--- src/rtl/seven_seg_scan.sv ---
// Time-multiplexed N-digit seven-segment driver with tear-free double buffering and an
// anti-ghosting blank guard. Define SSEG_LZ_BLANK_EN to enable leading-zero blanking.
module seven_seg_scan #(
  parameter int DIGITS      = 4,
  parameter int REFRESH_DIV = 100000,
  parameter int GUARD       = 1000,
  parameter int ACTIVE_LOW  = 1
) (
  input  logic                  clk,
  input  logic                  reset_n,
  input  logic [4*DIGITS-1:0]   value,
  input  logic [DIGITS-1:0]     dp_in,
  input  logic                  load,
  output logic [6:0]            seg,
  output logic [DIGITS-1:0]     an,
  output logic                  dp,
  output logic                  pending,
  output logic                  frame_tick
);

  localparam int   DIV_W = $clog2(REFRESH_DIV);
  localparam int   IDX_W = (DIGITS > 1) ? $clog2(DIGITS) : 1;
  localparam logic POL   = (ACTIVE_LOW != 0);

  logic [DIV_W-1:0]    div_p0;
  logic [IDX_W-1:0]    idx_p0;
  logic [4*DIGITS-1:0] stage_val;
  logic [DIGITS-1:0]   stage_dp;
  logic [4*DIGITS-1:0] disp_val;
  logic [DIGITS-1:0]   disp_dp;

  logic       slot_end;
  logic       last_digit;
  logic       boundary;
  logic       in_guard;
  logic [3:0] nib;
  logic       blank;

  function automatic logic [6:0] hex_decode(input logic [3:0] h);
    logic [6:0] s;
    case (h)
      4'h0: s = 7'h3F;  4'h1: s = 7'h06;  4'h2: s = 7'h5B;  4'h3: s = 7'h4F;
      4'h4: s = 7'h66;  4'h5: s = 7'h6D;  4'h6: s = 7'h7D;  4'h7: s = 7'h07;
      4'h8: s = 7'h7F;  4'h9: s = 7'h6F;  4'hA: s = 7'h77;  4'hB: s = 7'h7C;
      4'hC: s = 7'h39;  4'hD: s = 7'h5E;  4'hE: s = 7'h79;  default: s = 7'h71;
    endcase
    return s;
  endfunction

  assign slot_end   = (div_p0 == DIV_W'(REFRESH_DIV - 1));
  assign last_digit = (idx_p0 == IDX_W'(DIGITS - 1));
  assign boundary   = slot_end && last_digit;
  assign in_guard   = (div_p0 < DIV_W'(GUARD));
  assign nib        = disp_val[4*idx_p0 +: 4];

`ifdef SSEG_LZ_BLANK_EN
  // A digit is blank when it and every digit above it are zero, unless its dp is lit.
  always_comb begin
    logic zero_above;
    blank      = 1'b0;
    zero_above = 1'b1;
    for (int i = DIGITS - 1; i >= 0; i--) begin
      zero_above = zero_above && (disp_val[4*i +: 4] == 4'h0);
      if (i == int'(idx_p0))
        blank = (i != 0) && zero_above && !disp_dp[i];
    end
  end
`else
  assign blank = 1'b0;
`endif

  // Stage 0: scan counters, staging and display buffers
  always_ff @(posedge clk or negedge reset_n) begin
    if (!reset_n) begin
      div_p0     <= '0;
      idx_p0     <= '0;
      pending    <= 1'b0;
      frame_tick <= 1'b0;
      stage_val  <= '0;
      stage_dp   <= '0;
      disp_val   <= '0;
      disp_dp    <= '0;
    end else begin
      div_p0     <= slot_end ? '0 : div_p0 + DIV_W'(1);
      frame_tick <= boundary;
      if (slot_end)
        idx_p0 <= last_digit ? '0 : idx_p0 + IDX_W'(1);
      if (load) begin
        stage_val <= value;
        stage_dp  <= dp_in;
      end
      if (boundary) begin
        if (load) begin
          disp_val <= value;
          disp_dp  <= dp_in;
        end else if (pending) begin
          disp_val <= stage_val;
          disp_dp  <= stage_dp;
        end
        pending <= 1'b0;
      end else if (load) begin
        pending <= 1'b1;
      end
    end
  end

  // Stage 1: registered pin drivers
  always_ff @(posedge clk or negedge reset_n) begin
    if (!reset_n) begin
      seg <= {7{POL}};
      an  <= {DIGITS{POL}};
      dp  <= POL;
    end else if (in_guard) begin
      seg <= {7{POL}};
      an  <= {DIGITS{POL}};
      dp  <= POL;
    end else begin
      seg <= {7{POL}} ^ (blank ? 7'h00 : hex_decode(nib));
      an  <= {DIGITS{POL}} ^ (DIGITS'(1) << idx_p0);
      dp  <= POL ^ disp_dp[idx_p0];
    end
  end

endmodule

--- config.mk ---
export PLATFORM = asap7
export DESIGN_NAME = seven_seg_scan
export DESIGN_NICKNAME = d
export VERILOG_FILES = /design/src/rtl/seven_seg_scan.sv
export SDC_FILE = /design/constraint.sdc
export NUM_CORES = 1
export LEC_CHECK = 0
export BUFFER_PORTS_ARGS = -buffer_cell BUFx2_ASAP7_75t_R
export CAP_MARGIN = 5
export CELL_PAD_IN_SITES_DETAIL_PLACEMENT = 0
export CELL_PAD_IN_SITES_GLOBAL_PLACEMENT = 1
export CORE_ASPECT_RATIO = 1.5
export CORE_MARGIN = 0.75
export CORE_UTILIZATION = 30
export CORNER = BC
export CTS_CLUSTER_SIZE = 25
export DETAILED_ROUTE_END_ITERATION = 8
export PLACE_DENSITY = 0.6
export RECOVER_POWER = 50
export SYNTH_ARGS = -nofsm -noshare
export SYNTH_HDL_FRONTEND = slang
export SYNTH_SLANG_ARGS = --single-unit
--- constraint.sdc ---
# times in ps, capacitances in fF
create_clock -name clk -period 555 [get_ports clk]
set_input_delay 55.5 -clock clk [delete_from_list [all_inputs] [get_ports clk]]
set_output_delay 55.5 -clock clk [all_outputs]
set_load 2 [all_outputs]
## Word-level counts from Yosys, hierarchy flattened

Memory sizes are Yosys's and may differ from the RTL's.
Cells that the tools add are included.

- Bits in registers: 73
- Bits in read-only memories: 112
- Input bits: 23
- Word-level logic and storage cells: 41
- Memories kept: 1

Memories:

| name | words | width | read ports | clocked after memory_dff | write ports | RTL line | text |
|---|---|---|---|---|---|---|---|
| (name not given) | 16 | 7 | 1 | 0 | 0 | 41 | `case (h)` |

- $add $sub $neg: 2
- $lt $le $gt $ge: 2
- Equal/unequal tests: 2
- Shifts and indexed selects: 2
- Mux-type cells: 14
- Bitwise logic cells: 3
- Reduce and logical (&&, ||, !) cells: 4

Operator list:

| kind | count |
|---|---|
| $mux 16 | 2 |
| $add 17x1->17 const B | 1 |
| $eq 17x17->1 const B | 1 |
| $lt 17x10->1 const B | 1 |
| $mux 17 | 1 |
| $shiftx 16x5->4 | 1 |
| $mux 7 | 2 |
| $mux 4 | 3 |
| $not 7->7 | 1 |
| $mux 1 | 4 |
| $not 4->4 | 1 |
| $reduce_bool 2->1 | 2 |
| $shl 1x2->4 const A | 1 |
| $lt 2x3->1 const B | 1 |
| $add 2x1->2 const B | 1 |
| $bmux 1 s2 | 1 |
| $eq 2x2->1 const B | 1 |
| $mux 2 | 1 |
| $reduce_and 2->1 | 1 |
| $logic_and 1x1->1 | 1 |
| $not 1->1 | 1 |

## Depth between registers and ports, before layout

Gate-level depths: netlist (run 1).
An unclocked memory read counts as a cell.

- Depth after elaboration: 5
- Gate-level depth with buffers: 7

## Worst setup path before layout (run 1)

OpenSTA, ideal clock, no wires.

- Kind: register to register
- Start: register div_p0[0]
- End: register div_p0[16]
- Library setup time: 14.5 ps
- Arrival time: 220.3 ps
- Setup slack: 320.2 ps
- Stages on the path, launching flop included: 6
- Buffers on the path: 0
- Period minus slack after synthesis: 234.8 ps
- Cell sequence: DFFASRHQNx1 -> OR5x1 -> OR5x1 -> OR5x1 -> XOR2x2 -> AND2x4

- Word-level cells in the longest chain between the ends: 2
- Elaborated cells between the ends (all ways): 3
- Classes of those cells: 1 x add/sub; 1 x eq/ne; 1 x mux

Ends and longest elaborated chain:

| element | RTL line | text |
|---|---|---|
| from (decl) | 25 | `logic [DIV_W-1:0] div_p0;` |
| from (signal assigned) | 84 | `div_p0 <= slot_end ? '0 : div_p0 + DIV_W'(1);` |
| $add 17x1->17 / $eq 17x17->1 (equally long branches) | 84, 50 |  |
| $mux 17 * | 84 |  |

Mark *: on every way between the ends. The rest lies on a longest branch, timed or not.
A chain may end at the register's enable or synchronous reset.

## Worst setup path after layout (run 1)

- Start: register div_p0[0]
- End: register disp_val[12]

- Word-level cells in the longest chain between the ends: 3

Ends and longest elaborated chain:

| element | RTL line | text |
|---|---|---|
| $eq 17x17->1 | 50 | `assign slot_end = (div_p0 == DIV_W'(REFRESH_DIV - 1));` |
| $logic_and 1x1->1 | 52 | `assign boundary = slot_end && last_digit;` |
| $reduce_and 2->1 (no line) | - |  |
| to (signal assigned) | 94 | `disp_val <= value;` |
| to (signal assigned) | 97 | `disp_val <= stage_val;` |
| to (decl) | 29 | `logic [4*DIGITS-1:0] disp_val;` |

No other way between the ends.

==> results of run 1 <==
-- placed cells by master, fill, tap and decap left out, types with 2 or more instances in the layout --
master,n
DFFASRHQNx1,73
TIEHIx1,73
BUFx2,37
NAND2x1,32
AO21x1,29
NOR2x1,26
INVx1,24
OA21x2,20
OR2x2,11
XOR2x2,9
BUFx4,9
OA211x2,8
AND2x2,8
OR3x1,8
AND3x1,6
OAI21x1,5
AND4x1,4
AO221x1,4
OR5x1,4
OR4x1,3
AO31x2,3
XNOR2x2,3
BUFx8,3
AOI211x1,2
AO211x2,2
BUFx12,2
-- worst max-delay path, stage by stage, from the launching register on --
cell         delay (ps)
DFFASRHQNx1          56
OR5x1                51
OR5x1                44
OR3x2                67
NAND2x1              23
OA21x2               18
-- how the worst min path moves through the flow --
stage	to	start	slack, ps
after CTS	stage_val[10]$_DFFE_PN0P_	value[10]	20
after detailed placement	pending$_DFFE_PN0P_	pending$_DFFE_PN0P_	46
after floorplan	an[0]$_DFF_PN1_	reset_n	30
after global placement	pending$_DFFE_PN0P_	pending$_DFFE_PN0P_	45
final	stage_val[14]$_DFFE_PN0P_	value[14]	20
after global routing	stage_val[14]$_DFFE_PN0P_	value[14]	18
-- metal layers --
metal  vias up  part of all wire [%]  wire [um]  track usage (%)
M7           -                     0          0                0
M6           0                     0          0                0
M5           0                   3.5         29             2.20
M4          29                   4.7         39             1.54
M3         105                    52        425             10.5
M2        1720                    40        331             10.8
M1        1181                     -          -                -
-- area by class of cell --
class	instances	share of cell area, %
tap	116	5.57
clock inverter	2	0.312
timing repair buffer	37	4.44
tie	73	5.26
sequential	73	45.6
inverter	25	1.82
multi-input combinational	196	33.9
clock buffer	14	3.14
-- logic make-up (layout without fill, tap and decap cells) --
family,after synthesis,after routing,share of synthesized area [%]
other,1,73,0.0868
adder cells (fa/ha/maj),1,1,0.260
flip-flops,73,73,54.9
AND/OR/NAND/NOR,105,105,19.0
AO/OA/AOI/OAI,78,78,17.8
XOR/XNOR,12,12,3.82
buffers and inverters,36,78,4.14
-- power groups by stage --
stage,Sequential [mW],Combinational [mW],Clock [mW]
2_1_floorplan,0.168,0.0329,0
4_1_cts,0.164,0.0432,0.163
6_report,0.164,0.0428,0.160
3_3_place_gp,0.169,0.0426,0
3_5_place_dp,0.169,0.0431,0
5_1_grt,0.165,0.0457,0.169
-- sequential cells by signal, summed over array words and instances, names as in the netlist --
register / cells
disp_dp: 4
stage_val: 16
frame_tick: 1
stage_dp: 4
div_p0: 17
idx_p0: 2
seg: 7
an: 4
pending: 1
dp: 1
disp_val: 16
==> impl_results.md, run 1 <==
* P_int at approximately 0.27 mW
* Clock buffer depth at 2
* Vias in the first global route at between 2000 and 3000
* Final setup skew at around 3.4 ps
* Total CTS buffers at 9
* Hold slack at roughly 20 ps
* Final setup violation count at 0
* H-tree level count at 3
* Fin area at between 60 and 70 um^2
* Max Slew Vio Count at 0
* Most numerous cell in the Yosys netlist: DFFASRHQNx1
* Reg power frac at about 45%
* Hold path cells at 2
* Via density at about 5.7
* Yosys cell types at 35
* Aggregate global routing overflow at 0
* Post-CTS sizing at 0
* Placed insts at 520
* CP arrival at between 300 and 400 ps
* Crit-path max FO at 40
* Multi-input gate area at just over 20 um^2
* DRC at 0
* Crit Reg-Reg Startpoint: div_p0[0]$_DFF_PN0_
* Switch Pwr at 0.0995 mW
* Critical path endpoint: disp_val[12]$_DFFE_PN0P_
* Synth Flop Type: DFFASRHQNx1
* Final core occ at between 30% and 40%
* # diodes at 0
* Antenna-violating nets left at 0
* Final worst setup slack at roughly 260 ps
* Status: complete, no violations
* CP startpoint: div_p0[0]$_DFF_PN0_
* RSZ-0062 raised after global routing: no
* Share of cells above drive strength 1 at 29.5%
* CTS tree: done
* Final Critical Period at 293 ps
* DR vias at between 3000 and 4000
* Post-Syn Area per Cell at 0.165 um^2
* GP Congestion at 0.553
* Final Hold Fails at 0
* Max_slew headroom at around half
* Synth Cell Area at 50.4 um^2
* HPWL Detailed at ~600 um
* Setup_tns at 0 ps
* Worst slew pin tran at between 150 and 200 ps
* Reg2reg setup slack at around 260 ps
* Die width at between 10 and 15 um
* Pwr Total at between 0.3 and 0.4 mW
* Pwr per Cell Area at between 6000 and 7000 nW/um^2
* Post-CTS repair timing setup buffer count at 0
* CTS root buffer: BUFx4
* Flops & latches, synth at between 70 and 80
* Seq/Total Area, Yosys at between 50% and 60%
* Global-route wire length before repair at between 1 and 1.5 mm
* WS Path Type: flop to flop
* CTS Hold Bufs at 0
* # nets final at approximately 440
* Top cell type's share of synthesized area at ~55%
* Synth Instances at approximately 310
* Die Y-Extent at 17.4 um
* Peak Freq at about 3400 MHz
* Starting Density at about 30%
* Die area at 210 um^2
* Top cells by count, synth: DFFASRHQNx1, NAND2x1, AO21x1, NOR2x1, INVx1
* Reg area at between 20 and 30 um^2
* Comb pwr share at 11.7%
* Wire per inst at ~1.5 um
* Fillers at 837
* Max Cap Violations at 0
* Worst skew pair latency at about 48 ps
* Async SR Flop Fraction at between 90% and 100%
* CP Capture Type: flop
* Number of clock sinks at 73
* Leakage at 27.8 nW
* Cell taking the most area after synthesis: DFFASRHQNx1
* Clock-pin slew on the worst setup and hold paths at between 15 and 20 ps
* Total GRT Usage at 5.12%
* Hold WC Path Type: input port to flop
* R2R Path End: disp_val[12]$_DFFE_PN0P_
* Initial DRC Count at just over 100
* Worst-case reg-to-reg path depth at 5
* Placed inst area at between 50 and 60 um^2
* Worst path required time at about 590 ps
* Startpoint Class: flop
* Net Sw Frac at between 20% and 30%
* Aggregate routed wire length at about 830 um
* Layout area overhead at 20.5%
* Max VDD drop at 0.00128 V
* IO Pins at 37
* Layout Cells excl Fill at approximately 540
* Clock power frac at between 40% and 50%
* Pre-CTS setup slack at ~260 ps
* Port Buffers at 36
* Synth area leaders: DFFASRHQNx1, NAND2x1, AO21x1
* Pin count of the biggest net entering global routing at 42
* FP Rows at 58
* Fin crit share at between 50% and 60%
* DRT Pass-1 Iters at 4
* Area of the core at around 160 um^2
* Synth Warn # at 1
(Power assumes the default switching activity.)
==> inputs of run 2 (changes only) <==
- PLACE_DENSITY: 0.6 -> 0.62
- clock period: 555 -> 240 ps (I/O delays scaled with it)
==> run 2 against run 1 <==
  * First-iteration DRC count fell by 21%
  * Count of clock-buffer cells in the layout shrank 4
  * Via count up 7.3%
  * Worst hold slack worse by 19 ps
  * Sequential power rose by 130%
  * Critical path depth grew 1
  * Global-route usage rose by 0.10 points
  * Non-clock buffer count is 51 higher
  * Utilization grew 2.1 points
  * Final area rose by 5.7%
  * Fmax increased by 28%
  * Critical path type unchanged
  * Routed wire length rose by 2.2%
==> impl_results.md, run 2 (synthesis gave the netlist of run 1 again) <==
* Max VDD drop at 0.00349 V (+170%)
* Total GRT Usage at 5.23% (+0.10 points)
* Critical path, cell by cell: OR5x1, OR5x1, OR3x2, BUFx3, NAND2x1, OA21x2
* FP Rows at 58 (unchanged)
* DRC at 0 (unchanged)
* Leakage at 30.8 nW (+11%)
* Switch Pwr at 0.245 mW (+150%)
* Aggregate global routing overflow at 0 (unchanged)
* Worst skew pair latency at 47 ps (about the same)
* H-tree level count at 3 (unchanged)
* Clock-pin slew on the worst setup and hold paths at 18 ps (about the same)
* Aggregate routed wire length at 843 um (+2.2%)
* Wire per inst at 1.44 um (-6.5%)
* Critical path's slowest cell: DFFASRHQNx1
* Peak Freq at 4350 MHz (+28%)
* Fin crit share at 95.7% (+43 points)
* Hold slack at 1.61 ps (-18.7 ps)
* Pin count of the biggest net entering global routing at 41 (-2.4%)
* Placed inst area at 59.9 um^2 (+2.1%)
* Critical path's largest stage delay at 50 ps (-17 ps)
* Reg area at 27.7 um^2 (unchanged)
* Via density at 5.56 (-1.8%)
* Area of the core at 165 um^2 (unchanged)
* DR vias at 3257 (+7.3%)
* Final Critical Period at 230 ps (-63.5 ps)
* Max_slew headroom at 69.5% (+18 points)
* Max Cap Violations at 0 (unchanged)
* P_int at 0.554 mW (+110%)
* Total CTS buffers at 9 (unchanged)
* Startpoint Class: flop
* IO Pins at 37 (unchanged)
* Clock buffer depth at 2 (unchanged)
* Buf/Inv on CP at 1 (+1)
* Commonest non-fill, non-tap cell in the layout: BUFx2
* CTS root buffer: BUFx4
* Max Slew Vio Count at 0 (unchanged)
* Final Hold Fails at 0 (unchanged)
* Most flop-heavy register: div_p0
* Net Sw Frac at 30.6% (+3.5 points)
* Hold WC Path Type: input port to flop
* Die width at 12.1 um (unchanged)
* CP Capture Type: flop
* Number of clock sinks at 73 (unchanged)
* Clock power frac at 38.3% (-5.3 points)
* Global-route wire length before repair at 1.45 mm (+4.5%)
* Reg power frac at 47.5% (+2.7 points)
* Vias in the first global route at 3182 (+6.5%)
* Pre-CTS setup slack at 17.0 ps (-244 ps)
* Layout area overhead at 27.4%
* DRT Pass-1 Iters at 2 (-2)
* WS Path Type: flop to flop
* # diodes at 0 (unchanged)
* Final core occ at 38.9% (+2.1 points)
* Die area at 210 um^2 (unchanged)
* CTS tree: done
* Comb pwr share at 14.2% (+2.5 points)
* Critical path's top delay family: simple AND/OR/NAND/NOR gates
* Layout Cells excl Fill at 586 (+9.3%)
* Setup_tns at 0 ps (unchanged)
* HPWL Detailed at 624 um (+3.8%)
* Max reg flops at 17 (unchanged)
* Post-CTS sizing at 0 (unchanged)
* Final worst setup slack at 10.4 ps (-251 ps)
* Antenna-violating nets left at 0 (unchanged)
* Fillers at 833 (-0.48%)
* Share of cells above drive strength 1 at 37.0% (+7.5 points)
* Multi-input gate area at 20.6 um^2 (unchanged)
* Crit-path most repeated cell: OR5x1
* Port Buffers at 36 (unchanged)
* Most frequent cells in the layout: BUFx2, DFFASRHQNx1, TIEHIx1, NAND2x1, AO21x1
* RSZ-0062 raised after global routing: no
* Worst path required time at 273 ps (-316 ps)
* Final setup skew at 3.01 ps (-0.346 ps)
* Initial DRC Count at 81 (-21%)
* # nets final at 489 (+12%)
* Pwr per Cell Area at 12400 nW/um^2 (+110%)
* Worst slew pin tran at 97.7 ps (-56.4 ps)
* Placed insts at 533 (+2.5%)
* Die Y-Extent at 17.4 um (unchanged)
* Fin area at 64.2 um^2 (+5.7%)
* CP arrival at 263 ps (-64 ps)
* Final setup violation count at 0 (unchanged)
* Starting Density at 30.6% (unchanged)
* Status: complete, no violations
* GP Congestion at 0.538 (-2.7%)
* Top flop regs: div_p0 x17, disp_val x16, stage_val x16
* Pwr Total at 0.799 mW (+120%)
* Crit-path max FO at 14 (-65%)
## run 2: cell types whose count changed in the layout (fill, tap and decap cells not counted), sizes merged
cell  delta
INV      +3
BUF     +47
## run 2: worst register-to-register path: cells and delay by family, from the launching register on
family | cells | stage delay (ps)
AND/OR/NAND/NOR | 4 | 125
flip-flops | 1 | 50
buffers and inverters | 1 | 24
AO/OA/AOI/OAI | 1 | 16
## run 2: per-layer routing
layer | wire length, um | part of all wire [%] | global-route usage (%) | vias to the layer above
M7 | 0 | 0 | 0 | -
M6 | 0 | 0 | 0 | 0
M5 | 20 | 2.4 | 1.82 | 0
M4 | 36 | 4.3 | 1.32 | 31
M3 | 456 | 54 | 11.4 | 97
M2 | 330 | 39 | 10.8 | 1847
M1 | - | - | - | 1282
## run 2: repair_timing
item,CTS,global route
endpoints found under the hold margin,29,12
setup buffers,0,0
hold buffers,26,12
## run 2: worst paths after layout
path                       cells after the start  slack (ps)                       end           startpoint
setup reg to reg                               6          10   disp_val[6]$_DFFE_PN0P_  div_p0[2]$_DFF_PN0_
hold reg to reg                                1          45       pending$_DFFE_PN0P_  pending$_DFFE_PN0P_
setup / recovery                               6          10   disp_val[6]$_DFFE_PN0P_  div_p0[2]$_DFF_PN0_
hold / removal                                 3           2  stage_val[5]$_DFFE_PN0P_             value[5]
min in group asynchronous                      3          10       pending$_DFFE_PN0P_              reset_n
max in group asynchronous                      4         164   stage_dp[0]$_DFFE_PN0P_              reset_n
## run 2: power by group through the flow
stage          combinational, mW  clock (mW)  sequential [mW]
3_3_place_gp               0.100           0            0.390
5_1_grt                    0.121       0.326            0.380
6_report                   0.114       0.306            0.379
3_5_place_dp               0.101           0            0.389
2_1_floorplan             0.0760           0            0.388
4_1_cts                    0.111       0.313            0.380
## run 2: layout make-up
cell class | count | share of cell area, %
clock buffer | 10 | 1.79
clock inverter | 5 | 0.727
inverter | 25 | 1.73
multi-input combinational | 196 | 32.1
sequential | 73 | 43.1
tap | 116 | 5.27
tie | 73 | 4.97
timing repair buffer | 88 | 10.3
==> inputs of run 3 (changes only) <==
- ABC_AREA: unset -> 1
- PLACE_DENSITY: 0.62 -> unset
- PLACE_DENSITY_LB_ADDON: unset -> 0.08
==> run 3 against run 2 <==
  * The run now ends with hold timing unresolved
  * Clock power up 11%
  * Final area up 11%
  * Routed wire length up 34%
  * Power down 7.6%
  * Non-clock buffer count down 19
  * Worst setup slack better by 23 ps
  * Fmax up 11%
  * Critical path depth up 1
  * Final cell count up 16%
  * Area after synthesis up 18%
  * Largest power group is now clock
==> impl_results.md, run 3 <==
* DRT Pass-1 Iters at 3 (+1)
* Pwr per Cell Area at 10300 nW/um^2 (-17%)
* Antenna-violating nets left at 0 (unchanged)
* Status: complete, but fails checks
* Seq/Total Area, Yosys at 46.7% (-8.2 points)
* Hold WC Path Type: input port to async pin
* Synth Instances at 412 (+35%)
* Peak Freq at 4850 MHz (+11%)
* HPWL Detailed at 898 um (+44%)
* DR vias at 3700 (+14%)
* Global-route wire length before repair at 1.85 mm (+27%)
* Most frequent cells in the layout: INVx1, DFFASRHQNx1, TIEHIx1, BUFx2, NAND2x1
* CP Capture Type: flop
* Worst-case reg-to-reg path depth at 7 (+1)
* Leakage at 35.8 nW (+16%)
* Share of cells above drive strength 1 at 25.6% (-11 points)
* Placed inst area at 67.9 um^2 (+13%)
* Total GRT Usage at 6.26% (+1.0 points)
* # nets final at 573 (+17%)
* Top cells by count, synth: DFFASRHQNx1, INVx1, NAND2x1, OAI21x1, NOR2x1
* CP arrival at 239 ps (-23 ps)
* M3 Routed Length at 658 um (+44%)
* M2 WL at 398 um (+21%)
* Post-CTS sizing at 0 (unchanged)
* GP Congestion at 0.515 (-4.4%)
* Die width at 13.0 um (+7.4%)
* Vias in the first global route at 3620 (+14%)
* Die Y-Extent at 18.7 um (+7.7%)
* Max reg flops at 17 (unchanged)
* Async SR Flop Fraction at 100% (unchanged)
* Layout area overhead at 20.4%
* R2R Path End: seg[2]$_DFF_PN1_
* WS Path Type: flop to flop
* Top flop regs: div_p0 x17, disp_val x16, stage_val x16
* Clock buffer depth at 2 (unchanged)
* Aggregate global routing overflow at 0 (unchanged)
* CTS tree: done
* FP Rows at 63 (+8.6%)
* Max VDD drop at 0.00287 V (-18%)
* Reg2reg setup slack at 34 ps (+23 ps)
* Hold slack at -0.610 ps (-2.22 ps)
* M4 wire length at 41 um (+14%)
* Port Buffers at 36 (unchanged)
* CTS root buffer: BUFx4
* Synth area leaders: DFFASRHQNx1, OAI21x1, NAND2x1
* Worst path required time at 273 ps (about the same)
* DRC at 0 (unchanged)
* Synth Cell Area at 59.2 um^2 (+18%)
* Max_slew headroom at 70.0% (+0.57 points)
* Most flop-heavy register: div_p0
* Synth Flop Type: DFFASRHQNx1
* Max Slew Vio Count at 0 (unchanged)
* Fin crit share at 86.0% (-9.7 points)
* Top cell type's share of synthesized area at 46.7% (-8.2 points)
* Final setup skew at 3.04 ps (+0.0273 ps)
* Flops & latches, synth at 73 (unchanged)
* Failing checks: hold timing
* Critical path endpoint: seg[2]$_DFF_PN1_
* Startpoint Class: flop
* Number of clock sinks at 73 (unchanged)
* Fillers at 997 (+20%)
* CP startpoint: idx_p0[1]$_DFFE_PN0P_
* Starting Density at 30.4% (-0.14 points)
* Worst slew pin tran at 95.9 ps (-1.84 ps)
* Synth Warn # at 1 (unchanged)
* Final setup violation count at 0 (unchanged)
* Final Hold Fails at 3 (+3)
* IO Pins at 37 (unchanged)
* Worst skew pair latency at 48 ps (about the same)
* Pin count of the biggest net entering global routing at 29 (-29%)
* Clock-pin slew on the worst setup and hold paths at 18 ps (about the same)
* Fin area at 71.3 um^2 (+11%)
* Post-Syn Area per Cell at 0.144 um^2 (-13%)
* Max Cap Violations at 0 (unchanged)
* Aggregate routed wire length at 1.13 mm (+34%)
* Initial DRC Count at 43 (-47%)
* Final Critical Period at 206 ps (-23.3 ps)
* Cell taking the most area after synthesis: DFFASRHQNx1
* Via density at 5.43 (-2.2%)
* H-tree level count at 3 (unchanged)
* Die area at 243 um^2 (+16%)
* Area of the core at 195 um^2 (+18%)
* Total CTS buffers at 9 (unchanged)
* Yosys cell types at 31 (-11%)
* RSZ-0062 raised after global routing: no
* # diodes at 0 (unchanged)
* Crit-path max FO at 9 (-5)
* Wire per inst at 1.66 um (+15%)
* Setup_tns at 0 ps (unchanged)
* Crit Reg-Reg Startpoint: idx_p0[1]$_DFFE_PN0P_
[run 3: cell count changes after synthesis, moves of 11 or more]
| cell | delta |
|---|---|
| AOI21x1 | +17 |
| OR2x2 | -11 |
| INVx1 | +49 |
| OAI21x1 | +49 |
| AO21x1 | -20 |
| NOR2x1 | +12 |
| NAND2x1 | +23 |
[run 3: area by class of cell]
type,count,area [um^2],share of cell area [%]
Clock inverter,3,0.262,0.368
Clock buffer,13,1.57,2.21
Tie cell,73,3.19,4.48
Tap cell,126,3.67,5.15
Inverter,78,3.65,5.11
Multi-Input combinational cell,246,26.1,36.6
Sequential cell,73,27.7,38.8
Timing Repair Buffer,69,5.22,7.32
[run 3: cell families (layout without fill, tap and decap cells)]
group	Yosys count	in the layout	share of synthesized area, %
simple gates	126	126	20.6
flops	73	73	46.7
other cells	1	73	0.0738
buf+inv	92	163	9.18
xor+xnor	9	9	2.44
compound gates	111	111	21.0
[run 3: power by group]
part           internal, mW  leakage (nW)  switching [mW]
sequential            0.322          8.09         0.00320
combinational        0.0284          26.2          0.0455
clock                 0.168          1.46           0.171
[run 3: worst max-delay path, cell delays in order (launching register included)]
cell and delay, ps:
DFFASRHQNx1 64, BUFx3 28, AOI21x1 15, NOR2x2 25, INVx6 14, OAI21x1 14
AO21x1 18, NAND2x1 8
[run 3: per-stage QoR]
step	hold slack, ps	total power [mW]	cells	utilization, %	setup slack [ps]
finish	-0.610	0.738	681	36.6	33.6
global route	-0.256	0.768	681	36.6	27.2
CTS	0.00196	0.748	679	36.6	33.6
detailed placement	38.1	0.401	643	34.9	37.5
global placement	36.7	0.401	643	34.9	37.7
floorplan	-1.79	0.377	484	-	57.3
[run 3: timing repair]
item | 4_1_cts | 5_1_grt
hold endpoints to repair | 48 | 3
hold buffers | 20 | 2
setup buffers | 0 | 0
[run 3: worst min-delay path by stage]
| stage | endpoint | slack, ps | cells past startpoint |
|---|---|---|---|
| 6_report | dp$_DFF_PN1_ | -0.6 | 2 |
| 5_1_grt | dp$_DFF_PN1_ | -0.3 | 2 |
| 4_1_cts | stage_val[3]$_DFFE_PN0P_ | 0.002 | 4 |
| 3_5_place_dp | div_p0[0]$_DFF_PN0_ | 38 | 0 |
| 3_3_place_gp | div_p0[0]$_DFF_PN0_ | 37 | 0 |
| 2_1_floorplan | an[0]$_DFF_PN1_ | -2 | 0 |
[run 3: layer usage]
metal  track usage (%)  share of wire, %  vias to the layer above
M5                2.11               2.7                        0
M2                12.1                35                     2094
M1                   -                 -                     1483
M3                14.5                58                       89
M4                1.47               3.6                       34
M7                   0                 0                        -
M6                   0                 0                        0
